**config.mk**
```make
export PLATFORM = ihp-sg13g2
export DESIGN_NAME = dmem_ctrl
export DESIGN_NICKNAME = d
export VERILOG_FILES = /design/src/rtl/dmem_pkg.sv /design/src/rtl/dmem_watchdog.sv /design/src/rtl/dmem_ctrl.sv
export SDC_FILE = /design/constraint.sdc
export NUM_CORES = 1
export LEC_CHECK = 0
export BUFFER_PORTS_ARGS = -buffer_cell sg13g2_buf_2
export CAP_MARGIN = 20
export CORE_ASPECT_RATIO = 1.25
export CORE_MARGIN = 20
export CORE_UTILIZATION = 45
export DETAILED_ROUTE_END_ITERATION = 12
export PLACE_DENSITY = 0.69
export SLEW_MARGIN = 20
export SYNTH_ARGS = -nofsm -noshare
export SYNTH_HDL_FRONTEND = slang
export SYNTH_HIERARCHICAL = 1
export SYNTH_SLANG_ARGS = --single-unit
```
**constraint.sdc**
```tcl
create_clock -name clk -period 2.8 [get_ports clk]
set_clock_uncertainty 0.15 [all_clocks]
set_input_delay 0.28 -clock clk [delete_from_list [all_inputs] [get_ports clk]]
set_output_delay 0.28 -clock clk [all_outputs]
set_load 0.1 [all_outputs]
```
**src/rtl/dmem_pkg.sv**
```systemverilog
// Shared types and constants for the data-memory controller.
package dmem_pkg;
  typedef enum logic [1:0] {IDLE, BUSY, DONE} dmem_state_t;

  localparam logic [3:0] BE_ALL     = 4'hF;
  localparam int         BYTE_LANES = 4;
endpackage

```
**src/rtl/dmem_watchdog.sv**
```systemverilog
// Cycle counter for the BUSY phase; expired marks the last cycle an ack may still arrive.
module dmem_watchdog #(
  parameter int TIMEOUT = 255
) (
  input  logic clk,
  input  logic reset,
  input  logic clear,
  input  logic enable,
  output logic expired
);
  localparam int              CW   = $clog2(TIMEOUT + 1);
  localparam logic [CW-1:0]   LAST = CW'(TIMEOUT - 1);

  logic [CW-1:0] r_count;

  always_ff @(posedge clk) begin
    if (reset || clear) begin
      r_count <= '0;
    end else if (enable) begin
      r_count <= r_count + 1'b1;
    end
  end

  // High in the TIMEOUT-th enabled cycle, so the request is held exactly TIMEOUT cycles.
  assign expired = enable && (r_count == LAST);
endmodule

```
**src/rtl/dmem_ctrl.sv**
```systemverilog
// Stalls the core for one request/ack memory transaction and returns registered load data.
module dmem_ctrl
  import dmem_pkg::*;
#(
  parameter int DATA_WIDTH = 32,
  parameter int ADDR_WIDTH = 32,
  parameter int TIMEOUT    = 255
) (
  input  logic                  clk,
  input  logic                  reset,
  input  logic                  rd_en,
  input  logic [BYTE_LANES-1:0] wr_en,
  input  logic [ADDR_WIDTH-1:0] addr,
  input  logic [DATA_WIDTH-1:0] wr_data,
  output logic [DATA_WIDTH-1:0] rd_data,
  output logic                  stall,
  output logic                  fault,
  output logic                  mem_req,
  output logic                  mem_we,
  output logic [BYTE_LANES-1:0] mem_be,
  output logic [ADDR_WIDTH-1:0] mem_addr,
  output logic [DATA_WIDTH-1:0] mem_wdata,
  input  logic                  mem_ack,
  input  logic [DATA_WIDTH-1:0] mem_rdata
);
  dmem_state_t           r_state;
  logic [DATA_WIDTH-1:0] r_rd_data;
  logic                  r_fault;
  logic                  r_mem_req;
  logic                  r_mem_we;
  logic [BYTE_LANES-1:0] r_mem_be;
  logic [ADDR_WIDTH-1:0] r_mem_addr;
  logic [DATA_WIDTH-1:0] r_mem_wdata;

  logic w_req;
  logic w_store;
  logic w_illegal;
  logic w_busy;
  logic w_expired;
  logic w_unused;

  assign w_store   = |wr_en;
  assign w_req     = rd_en | w_store;
  assign w_illegal = rd_en & w_store;
  assign w_busy    = (r_state == BUSY);
  assign w_unused  = ^addr[1:0];

  dmem_watchdog #(.TIMEOUT(TIMEOUT)) u_watchdog (
    .clk     (clk),
    .reset   (reset),
    .clear   (~w_busy | mem_ack),
    .enable  (w_busy),
    .expired (w_expired)
  );

  // Only the IDLE sample cycle looks at the core pins combinationally.
  always_comb begin
    stall = 1'b0;
    case (r_state)
      IDLE:    stall = w_req;
      BUSY:    stall = 1'b1;
      default: stall = 1'b0;
    endcase
  end

  always_ff @(posedge clk) begin
    if (reset) begin
      r_state     <= IDLE;
      r_rd_data   <= '0;
      r_fault     <= 1'b0;
      r_mem_req   <= 1'b0;
      r_mem_we    <= 1'b0;
      r_mem_be    <= '0;
      r_mem_addr  <= '0;
      r_mem_wdata <= '0;
    end else begin
      r_fault <= 1'b0;
      case (r_state)
        IDLE: begin
          if (w_req) begin
            // A simultaneous load and store resolves to the store and is flagged.
            r_state     <= BUSY;
            r_mem_req   <= 1'b1;
            r_mem_we    <= w_store;
            r_mem_be    <= w_store ? wr_en : BE_ALL;
            r_mem_addr  <= {addr[ADDR_WIDTH-1:2], 2'b00};
            r_mem_wdata <= wr_data;
            r_fault     <= w_illegal;
          end
        end
        BUSY: begin
          if (mem_ack) begin
            if (!r_mem_we) r_rd_data <= mem_rdata;
            r_mem_req <= 1'b0;
            r_state   <= DONE;
          end else if (w_expired) begin
            r_rd_data <= '0;
            r_fault   <= 1'b1;
            r_mem_req <= 1'b0;
            r_state   <= DONE;
          end
        end
        DONE:    r_state <= IDLE;
        default: r_state <= IDLE;
      endcase
    end
  end

  assign rd_data   = r_rd_data;
  assign fault     = r_fault;
  assign mem_req   = r_mem_req;
  assign mem_we    = r_mem_we;
  assign mem_be    = r_mem_be;
  assign mem_addr  = r_mem_addr;
  assign mem_wdata = r_mem_wdata;
endmodule

```
==> results of run 1 <==
## state kept, by name (all words and copies together), names as in the netlist
register,count
u_watchdog/r_count,8
mem_we,1
mem_be,4
fault,1
r_state,2
mem_wdata,32
rd_data,32
mem_addr,30
mem_req,1
## per-stage QoR
stage	hold slack (ns)	std cells	setup WS (ns)	total power, mW
final	0.0397	1154	0.769	4.65
after global routing	0.00875	1154	0.518	4.81
after CTS	0.0251	1154	0.765	4.68
after detailed placement	0.135	1136	0.801	3.36
after global placement	0.130	1136	0.850	3.35
after floorplan	0.139	899	1.08	3.11
## critical path, stage by stage (launching register included)
cell and delay, ns:
dfrbpq_1 0.24, nand2b_1 0.19, inv_1 0.19, nand4_1 0.19, nor3_1 0.17, nand2b_1 0.11, a21oi_2 0.19, buf_2 0.17
buf_1 0.18, o21ai_1 0.12
## cell families (layout without fill, tap and decap cells)
family | count (synthesis) | in the layout | synth area share (%)
buf+inv | 205 | 460 | 11.8
xor+xnor | 4 | 4 | 0.487
other cells | 3 | 113 | 0.183
simple gates | 413 | 413 | 37.6
compound gates | 53 | 53 | 4.26
flops | 111 | 111 | 45.6
## layer usage
metal / global-route usage [%] / wire length (um)
Metal5: 0 / 7
Metal2: 22.4 / 14300
Metal3: 14.7 / 12900
Metal4: 0.154 / 837
## power by group
group | internal [mW] | total (mW) | switching, mW
combinational | 0.214 | 0.964 | 0.750
clock | 0.857 | 1.31 | 0.453
sequential | 2.31 | 2.38 | 0.0611
total | 3.39 | 4.65 | 1.26
## cell usage in the layout (no fill, tap or decap), types with 2 or more instances in the layout
master,netlist,layout
a21oi_1,8,8
a221oi_1,4,4
buf_1,72,128
buf_16,0,16
buf_2,21,209
dfrbpq_1,111,111
inv_1,105,106
nand2_1,36,36
nand2b_1,3,3
nand3_1,65,65
nand4_1,190,190
nor2_1,11,11
nor3_1,3,3
o21ai_1,40,40
or2_1,5,5
or3_1,36,36
or4_1,63,63
tiehi,2,111
tielo,1,2
xor2_1,3,3
## layout make-up
class	count	area share [%]
clock buffer	17	4.85
clock inverter	1	0.0352
inverter	105	3.70
multi-input combinational	470	32.7
sequential	111	35.2
tie	113	5.31
timing repair buffer	337	18.3
## path summary, 6_finish.rpt
path,startpoint,end,slack [ns]
min,addr[2],mem_addr[2]$_SDFFE_PP0P_,0.04
max reg2reg,r_state[0]$_SDFFE_PP0P_,rd_data[11]$_SDFFE_PP0P_,0.77
min reg2reg,rd_data[13]$_SDFFE_PP0P_,rd_data[13]$_SDFFE_PP0P_,0.14
max,r_state[0]$_SDFFE_PP0P_,rd_data[11]$_SDFFE_PP0P_,0.77
==> flow_metrics.tcl, run 1 <==
set metrics [dict create \
    grtUsageTotal_pct 9.09 \
    timing.fmax_mhz 492 \
    hold_buffers 0 \
    fin_crit_sh_pct 72.5 \
    first_global_vias 6602 \
    synth_top_cell_area_share_pct 45.6 \
    violations "max-fanout violations" \
    die_h_um 222 \
    power_density_nw_per_um2 301 \
    yosys_warnings 4 \
    place_area_um2 14700 \
    ioPinCount 208 \
    crit_path_max_fanout 8 \
    cts_made_buffers 17 \
    syn_inst 789 \
    synth_common_cells "nand4_1, dfrbpq_1, inv_1" \
    clkSlewWorstSetupHoldPaths_ns 0.03 \
    syn_avg_cell_area_um2 15.1 \
    slew-limit-headroom_pct 84.0 \
    grt_pass1_wl_mm 43.2 \
    drcViolationCount 0 \
    grt_setup_unrepaired "false" \
    clock_latency_ns 0.30 \
    drv_fanout 1 \
    fin_crit_ns 2.03 \
    setup_tns_ns 0 \
    syn_area_um2 11900 \
    htreeDepth 4 \
    reg2reg_depth 9 \
    nNetsFinal 1259 \
    maxSlewViolCount 0 \
    hold_path_depth 3 \
    end_kind "register" \
    multi_input_area_um2 5050 \
    drive_gt1_share_pct 19.7 \
    grt_max_degree 17 \
    critical_path_class "register to register" \
    gp_congestion 0.575 \
    synth_flop_cell "dfrbpq_1" \
    vias 6688 \
    syn2layout_area_growth_pct 29.8 \
    synth_top_area_cell "dfrbpq_1" \
    fillers 1490 \
    yosys-top-cells-area "dfrbpq_1, nand4_1, or4_1" \
    ys_ff_latch 111 \
    status "finished, violations left" \
    crit_arrival_ns 2.05 \
    drt-initial-drc-count 304 \
    die_x_um 186 \
    viasPerCell 5.80 \
    die_area_um2 41200 \
    root_buffer "buf_8" \
    ant_nets 0 \
    p_leak_nw 707 \
    hold_path_class "input pin to register" \
    wire_per_inst_um 24.3 \
    maxCapViolCount 0 \
    hpwl_mm 22.7 \
    wirelength_mm 28.0 \
    clockBufferDepth 2 \
    coreArea_um2 25800 \
    start_kind "register" \
    cts_setup_buffers 0 \
    rows 47 \
    cts_tree "done" \
    nWellTaps 0 \
    setup_viol 0 \
    first_pass_iters 5 \
    numPortBuffers 203 \
    final_area_um2 15500 \
    tightest_slew_ns 0.402 \
    overflow 0 \
    yosysMostFrequentCell "nand4_1" \
    finalHoldViolCount 0 \
    worstPathRequired_ns 2.82 \
    ir_worst_vdd_uv 14000 \
    yosysSeqAreaShare_pct 45.6 \
    seqCellArea_um2 5440 \
    final_core_util_pct 60.0 \
    ys_types 24 \
    cts_resized 0 \
    clock-sinks 111 \
    n_antenna_cell 0 \
    antenna_found_initial 0 \
    initial_utilization_pct 46.3 \
]
No activity file was read; power rests on OpenSTA's default activity.
==> inputs of run 2 (changes only) <==
Settings changed: ABC_AREA set to 1, PLACE_DENSITY 0.69 to 0.72.
Clock period 2.8 ns to 1.98 ns, I/O delays scaled along.
==> flow_metrics.tcl, run 2 <==
set metrics [dict create \
    htreeDepth 4 \
    fin_cells 962 \
    dp.cells 847 \
    ir_worst_vdd_uv 11500 \
    viasPerCell 5.20 \
    final_core_util_pct 71.4 \
    die_x_um 168 \
    hpwl_mm 17.6 \
    clock-sinks 111 \
    numPortBuffers 203 \
    highest_layer "Metal4" \
    synth_top_cell_area_share_pct 58.9 \
    first_pass_iters 4 \
    crit_arrival_ns 1.77 \
    layout_common_cells "buf_2, nor2_1, dfrbpq_1, tiehi, dlygate4sd3_1" \
    critPathMaxStageDelay_ns 0.21 \
    maxSlewViolCount 0 \
    fin_crit_ns 1.75 \
    hold_path_class "input pin to register" \
    drv_fanout 1 \
    reg2reg_slack_ns 0.23 \
    ys_ff_latch 111 \
    clockBufferDepth 2 \
    coreArea_um2 19800 \
    syn_area_um2 9230 \
    p_leak_nw 487 \
    syn_inst 521 \
    r2r_start "r_state[0]$_SDFFE_PP0P_" \
    synth_top_area_cell "dfrbpq_1" \
    finalHoldViolCount 0 \
    nWellTaps 0 \
    cp-startpoint "r_state[0]$_SDFFE_PP0P_" \
    vias 5001 \
    root_buffer "buf_8" \
    final_common_cell "buf_2" \
    grt_pass1_wl_mm 37.3 \
    r2r_end "rd_data[10]$_SDFFE_PP0P_" \
    cpMostUsedCell "buf_1" \
    timing.fmax_mhz 571 \
    nNetsFinal 1067 \
    synth_flop_cell "dfrbpq_1" \
    violations "max-fanout violations" \
    antenna_found_initial 0 \
    clock_latency_ns 0.30 \
    crit_chain "inv_2, nor2_2, nand2_2, nor4_1, nand3_1, buf_1, buf_1, buf_1, a22oi_1, nor2_1" \
    clkSlewWorstSetupHoldPaths_ns 0.03 \
    cts_tree "done" \
    yosysMostFrequentCell "nor2_1" \
    syn2layout_area_growth_pct 53.1 \
    crit_end "rd_data[10]$_SDFFE_PP0P_" \
    ant_nets 0 \
    power_density_nw_per_um2 483 \
    start_kind "register" \
    grtUsageTotal_pct 9.84 \
    synth_common_cells "nor2_1, dfrbpq_1, nor3_1" \
    grt_setup_unrepaired "false" \
    yosys-top-cells-area "dfrbpq_1, nor2_1, nor3_1" \
    cts_setup_buffers 0 \
    cts_resized 0 \
    worstPathRequired_ns 2.00 \
    crit_slowest_cell "nor4_1" \
    ys_types 29 \
    crit_path_max_fanout 8 \
    ioPinCount 208 \
    wirelength_mm 24.4 \
    wire_per_inst_um 25.4 \
    gp_congestion 0.598 \
    die_h_um 200 \
    status "finished, violations left" \
    critical_path_class "register to register" \
    syn_avg_cell_area_um2 17.7 \
    rows 41 \
    drt-initial-drc-count 282 \
    cts_made_buffers 17 \
    setup_tns_ns 0 \
    maxCapViolCount 0 \
    grt_max_degree 17 \
    yosys_warnings 4 \
    hold_buffers 97 \
    first_global_vias 5239 \
    end_kind "register" \
    setup_viol 0 \
    worstHoldStart "wr_en[3]" \
    n_antenna_cell 0 \
    drive_gt1_share_pct 29.2 \
    overflow 0 \
    wl_metal3_mm 10.7 \
    reg2reg_depth 10 \
    slew-limit-headroom_pct 89.1 \
    tightest_slew_ns 0.274 \
    fin_crit_sh_pct 88.4 \
    yosysSeqAreaShare_pct 58.9 \
    initial_utilization_pct 46.6 \
    drcViolationCount 0 \
    die_area_um2 33600 \
    wl_metal2_mm 13.1 \
    wl_metal4_um 695 \
    total_power_mw 6.82 \
]
run 2: cell count changes in the layout (fill, tap and decap cells not counted), sizes merged, moves of 32 or more:
cell	change
nand4	-188
nor2	+156
dlygate4sd3	+97
inv	-88
buf	-79
nor3	+63
or4	-63
nand3	-60
or3	-36
a22oi	+32
run 2: power breakdown:
part / switching (mW) / internal, mW
Combinational: 1.19 / 0.416
Sequential: 0.0799 / 3.32
Clock: 0.603 / 1.21
Total: 1.88 / 4.95
run 2: worst max-delay path, delay by kind of cell (launching register included):
family	cells	cell delay [ns]
AND/OR/NAND/NOR	5	0.61
buffers and inverters	4	0.52
flip-flops	1	0.20
AO/OA/AOI/OAI	1	0.14
run 2: worst min path at each step:
stage,depth (start not counted),slack (ns),end
after floorplan,2,0.12,u_watchdog/r_count[4]$_SDFFE_PP0P_
after global placement,2,0.13,mem_be[2]$_SDFFE_PP0P_
after detailed placement,2,0.13,mem_be[2]$_SDFFE_PP0P_
after CTS,3,0.003,mem_be[3]$_SDFFE_PP0P_
after global routing,3,0.02,mem_be[3]$_SDFFE_PP0P_
final,3,0.01,mem_be[3]$_SDFFE_PP0P_
run 2: metal layers:
layer	vias to the layer above	GRT usage, %
Metal4	0	0.193
Metal5	-	0
Metal1	2590	-
Metal3	119	14.9
Metal2	2292	25.7
run 2: kinds of logic after synthesis:
family / synth area share (%)
and+or+nand+nor: 26.0
DFF: 58.9
AOI/OAI and AO/OA: 8.39
buffers and inverters: 6.47
other: 0.236
run 2: stage by stage:
stage | cell area, um^2 | setup WS [ns] | hold slack, ns
after CTS | 14100 | 0.250 | 0.00288
final | 14100 | 0.229 | 0.0108
after global routing | 14100 | 0.100 | 0.0196
after floorplan | 10000 | 0.596 | 0.124
after global placement | 11800 | 0.316 | 0.127
after detailed placement | 11800 | 0.261 | 0.130
run 2: cell type report:
cell class,count,area (um^2)
fillers,820,5670
flip-flops and latches,111,5440
repair buffers,355,3830
multi-input cells,348,3170
tie cells,113,820
clock buffers,17,749
inverters,17,107
clock inverters,1,5.44
==> inputs of run 3 (changes only) <==
Clock period 1.98 ns to 2 ns, I/O delays scaled along.
==> flow_metrics.tcl, run 3 (synthesized netlist as in run 2, its figures left out) <==
set metrics [dict create \
    clock-sinks 111 \
    hold_buffers 98 \
    grt_setup_unrepaired "false" \
    drv_fanout 1 \
    dp.cells 847 \
    fin_cells 963 \
    pwr-share-clk_pct 26.6 \
    fillers 844 \
    worstPathRequired_ns 2.03 \
    drive_gt1_share_pct 29.0 \
    status "finished, violations left" \
    layout_setup_ws_ns 0.241 \
    gp_congestion 0.600 \
    first_pass_iters 5 \
    drt-initial-drc-count 325 \
    wire_per_inst_um 25.8 \
    cts_made_buffers 17 \
    clock_latency_ns 0.30 \
    nNetsFinal 1068 \
    die_h_um 200 \
    tightest_slew_ns 0.281 \
    coreArea_um2 19800 \
    root_buffer "buf_8" \
    first_global_vias 5184 \
    total_power_mw 6.76 \
    viasPerCell 5.25 \
    initial_utilization_pct 46.6 \
    die_area_um2 33600 \
    seqPwrFrac_pct 49.7 \
    clockBufferDepth 2 \
    ioPinCount 208 \
    grt_pass1_wl_mm 37.2 \
    p_sw_share_pct 27.6 \
    final_common_cell "buf_2" \
    combPwrFrac_pct 23.7 \
    wirelength_mm 24.9 \
    fin_crit_sh_pct 88.0 \
    htreeDepth 4 \
    grt_max_degree 17 \
    maxCapViolCount 0 \
    p_leak_nw 478 \
    overflow 0 \
    setup_tns_ns 0 \
    cts_tree "done" \
    p_int_mw 4.90 \
    layout_common_cells "buf_2, nor2_1, dfrbpq_1, tiehi, dlygate4sd3_1" \
    rows 41 \
    numPortBuffers 203 \
    cts_resized 0 \
    drcViolationCount 0 \
    hold_path_class "input pin to register" \
    fin_crit_ns 1.76 \
    crit_arrival_ns 1.78 \
    grtUsageTotal_pct 9.92 \
    maxSlewViolCount 0 \
    vias 5051 \
    n_antenna_cell 0 \
    ant_nets 0 \
    crit_path_max_fanout 8 \
    nWellTaps 0 \
    antenna_found_initial 0 \
    power.switching_mw 1.86 \
    die_x_um 168 \
    ir_worst_vdd_uv 10000 \
    finalHoldViolCount 0 \
    clkSlewWorstSetupHoldPaths_ns 0.03 \
    end_kind "register" \
    critical_path_class "register to register" \
    power_density_nw_per_um2 478 \
    timing.fmax_mhz 568 \
    start_kind "register" \
    pre_cts_slack_ns 0.257 \
    cts_setup_buffers 0 \
    slew-limit-headroom_pct 88.8 \
    setup_viol 0 \
    hpwl_mm 17.7 \
    violations "max-fanout violations" \
    syn2layout_area_growth_pct 53.2 \
]
[run 3: power groups by stage]
stage / Combinational (mW) / Sequential [mW] / Clock (mW)
finish: 1.60 / 3.36 / 1.80
global route: 1.68 / 3.38 / 1.91
CTS: 1.58 / 3.36 / 1.83
detailed placement: 1.45 / 3.39 / 0
global placement: 1.44 / 3.38 / 0
floorplan: 0.394 / 4.12 / 0
[run 3: final timing paths]
kind	start	endpoint	slack (ns)	cells past startpoint
max	r_state[0]$_SDFFE_PP0P_	rd_data[13]$_SDFFE_PP0P_	0.24	10
min	wr_en[3]	mem_be[3]$_SDFFE_PP0P_	0.03	3
max reg2reg	r_state[0]$_SDFFE_PP0P_	rd_data[13]$_SDFFE_PP0P_	0.24	10
min reg2reg	mem_be[0]$_SDFFE_PP0P_	mem_be[0]$_SDFFE_PP0P_	0.13	2
[run 3: final cells by class]
class / instances / area [um^2] / share of cell area, %
clock buffer: 17 / 749 / 5.30
clock inverter: 1 / 5.44 / 0.0385
multi-input combinational: 348 / 3170 / 22.4
tie: 113 / 820 / 5.80
timing repair buffer: 356 / 3840 / 27.2
inverter: 17 / 107 / 0.757
sequential: 111 / 5440 / 38.5
[run 3: metrics by stage]
stage	utilization (%)	hold WS [ns]	instance area [um^2]
global placement	59.5	0.125	11800
finish	71.4	0.0270	14100
floorplan	-	0.124	10000
detailed placement	59.5	0.127	11800
CTS	71.4	0.0165	14100
global route	71.4	0.0126	14100
[run 3: worst max-delay path: stages (launching register included)]
cell and delay [ns]:
dfrbpq_1 0.20, inv_2 0.04, nor2_2 0.11, nand2_2 0.09
nor4_1 0.22, nand3_1 0.17, buf_1 0.15, buf_1 0.14
buf_1 0.16, a22oi_1 0.13, nor2_1 0.07
[run 3: metal layers]
metal	GRT usage (%)	wire [um]	up-vias
Metal2	26.4	13500	2301
Metal1	-	-	2594
Metal4	0.303	802	0
Metal3	14.6	10600	156
Metal5	0	0	-
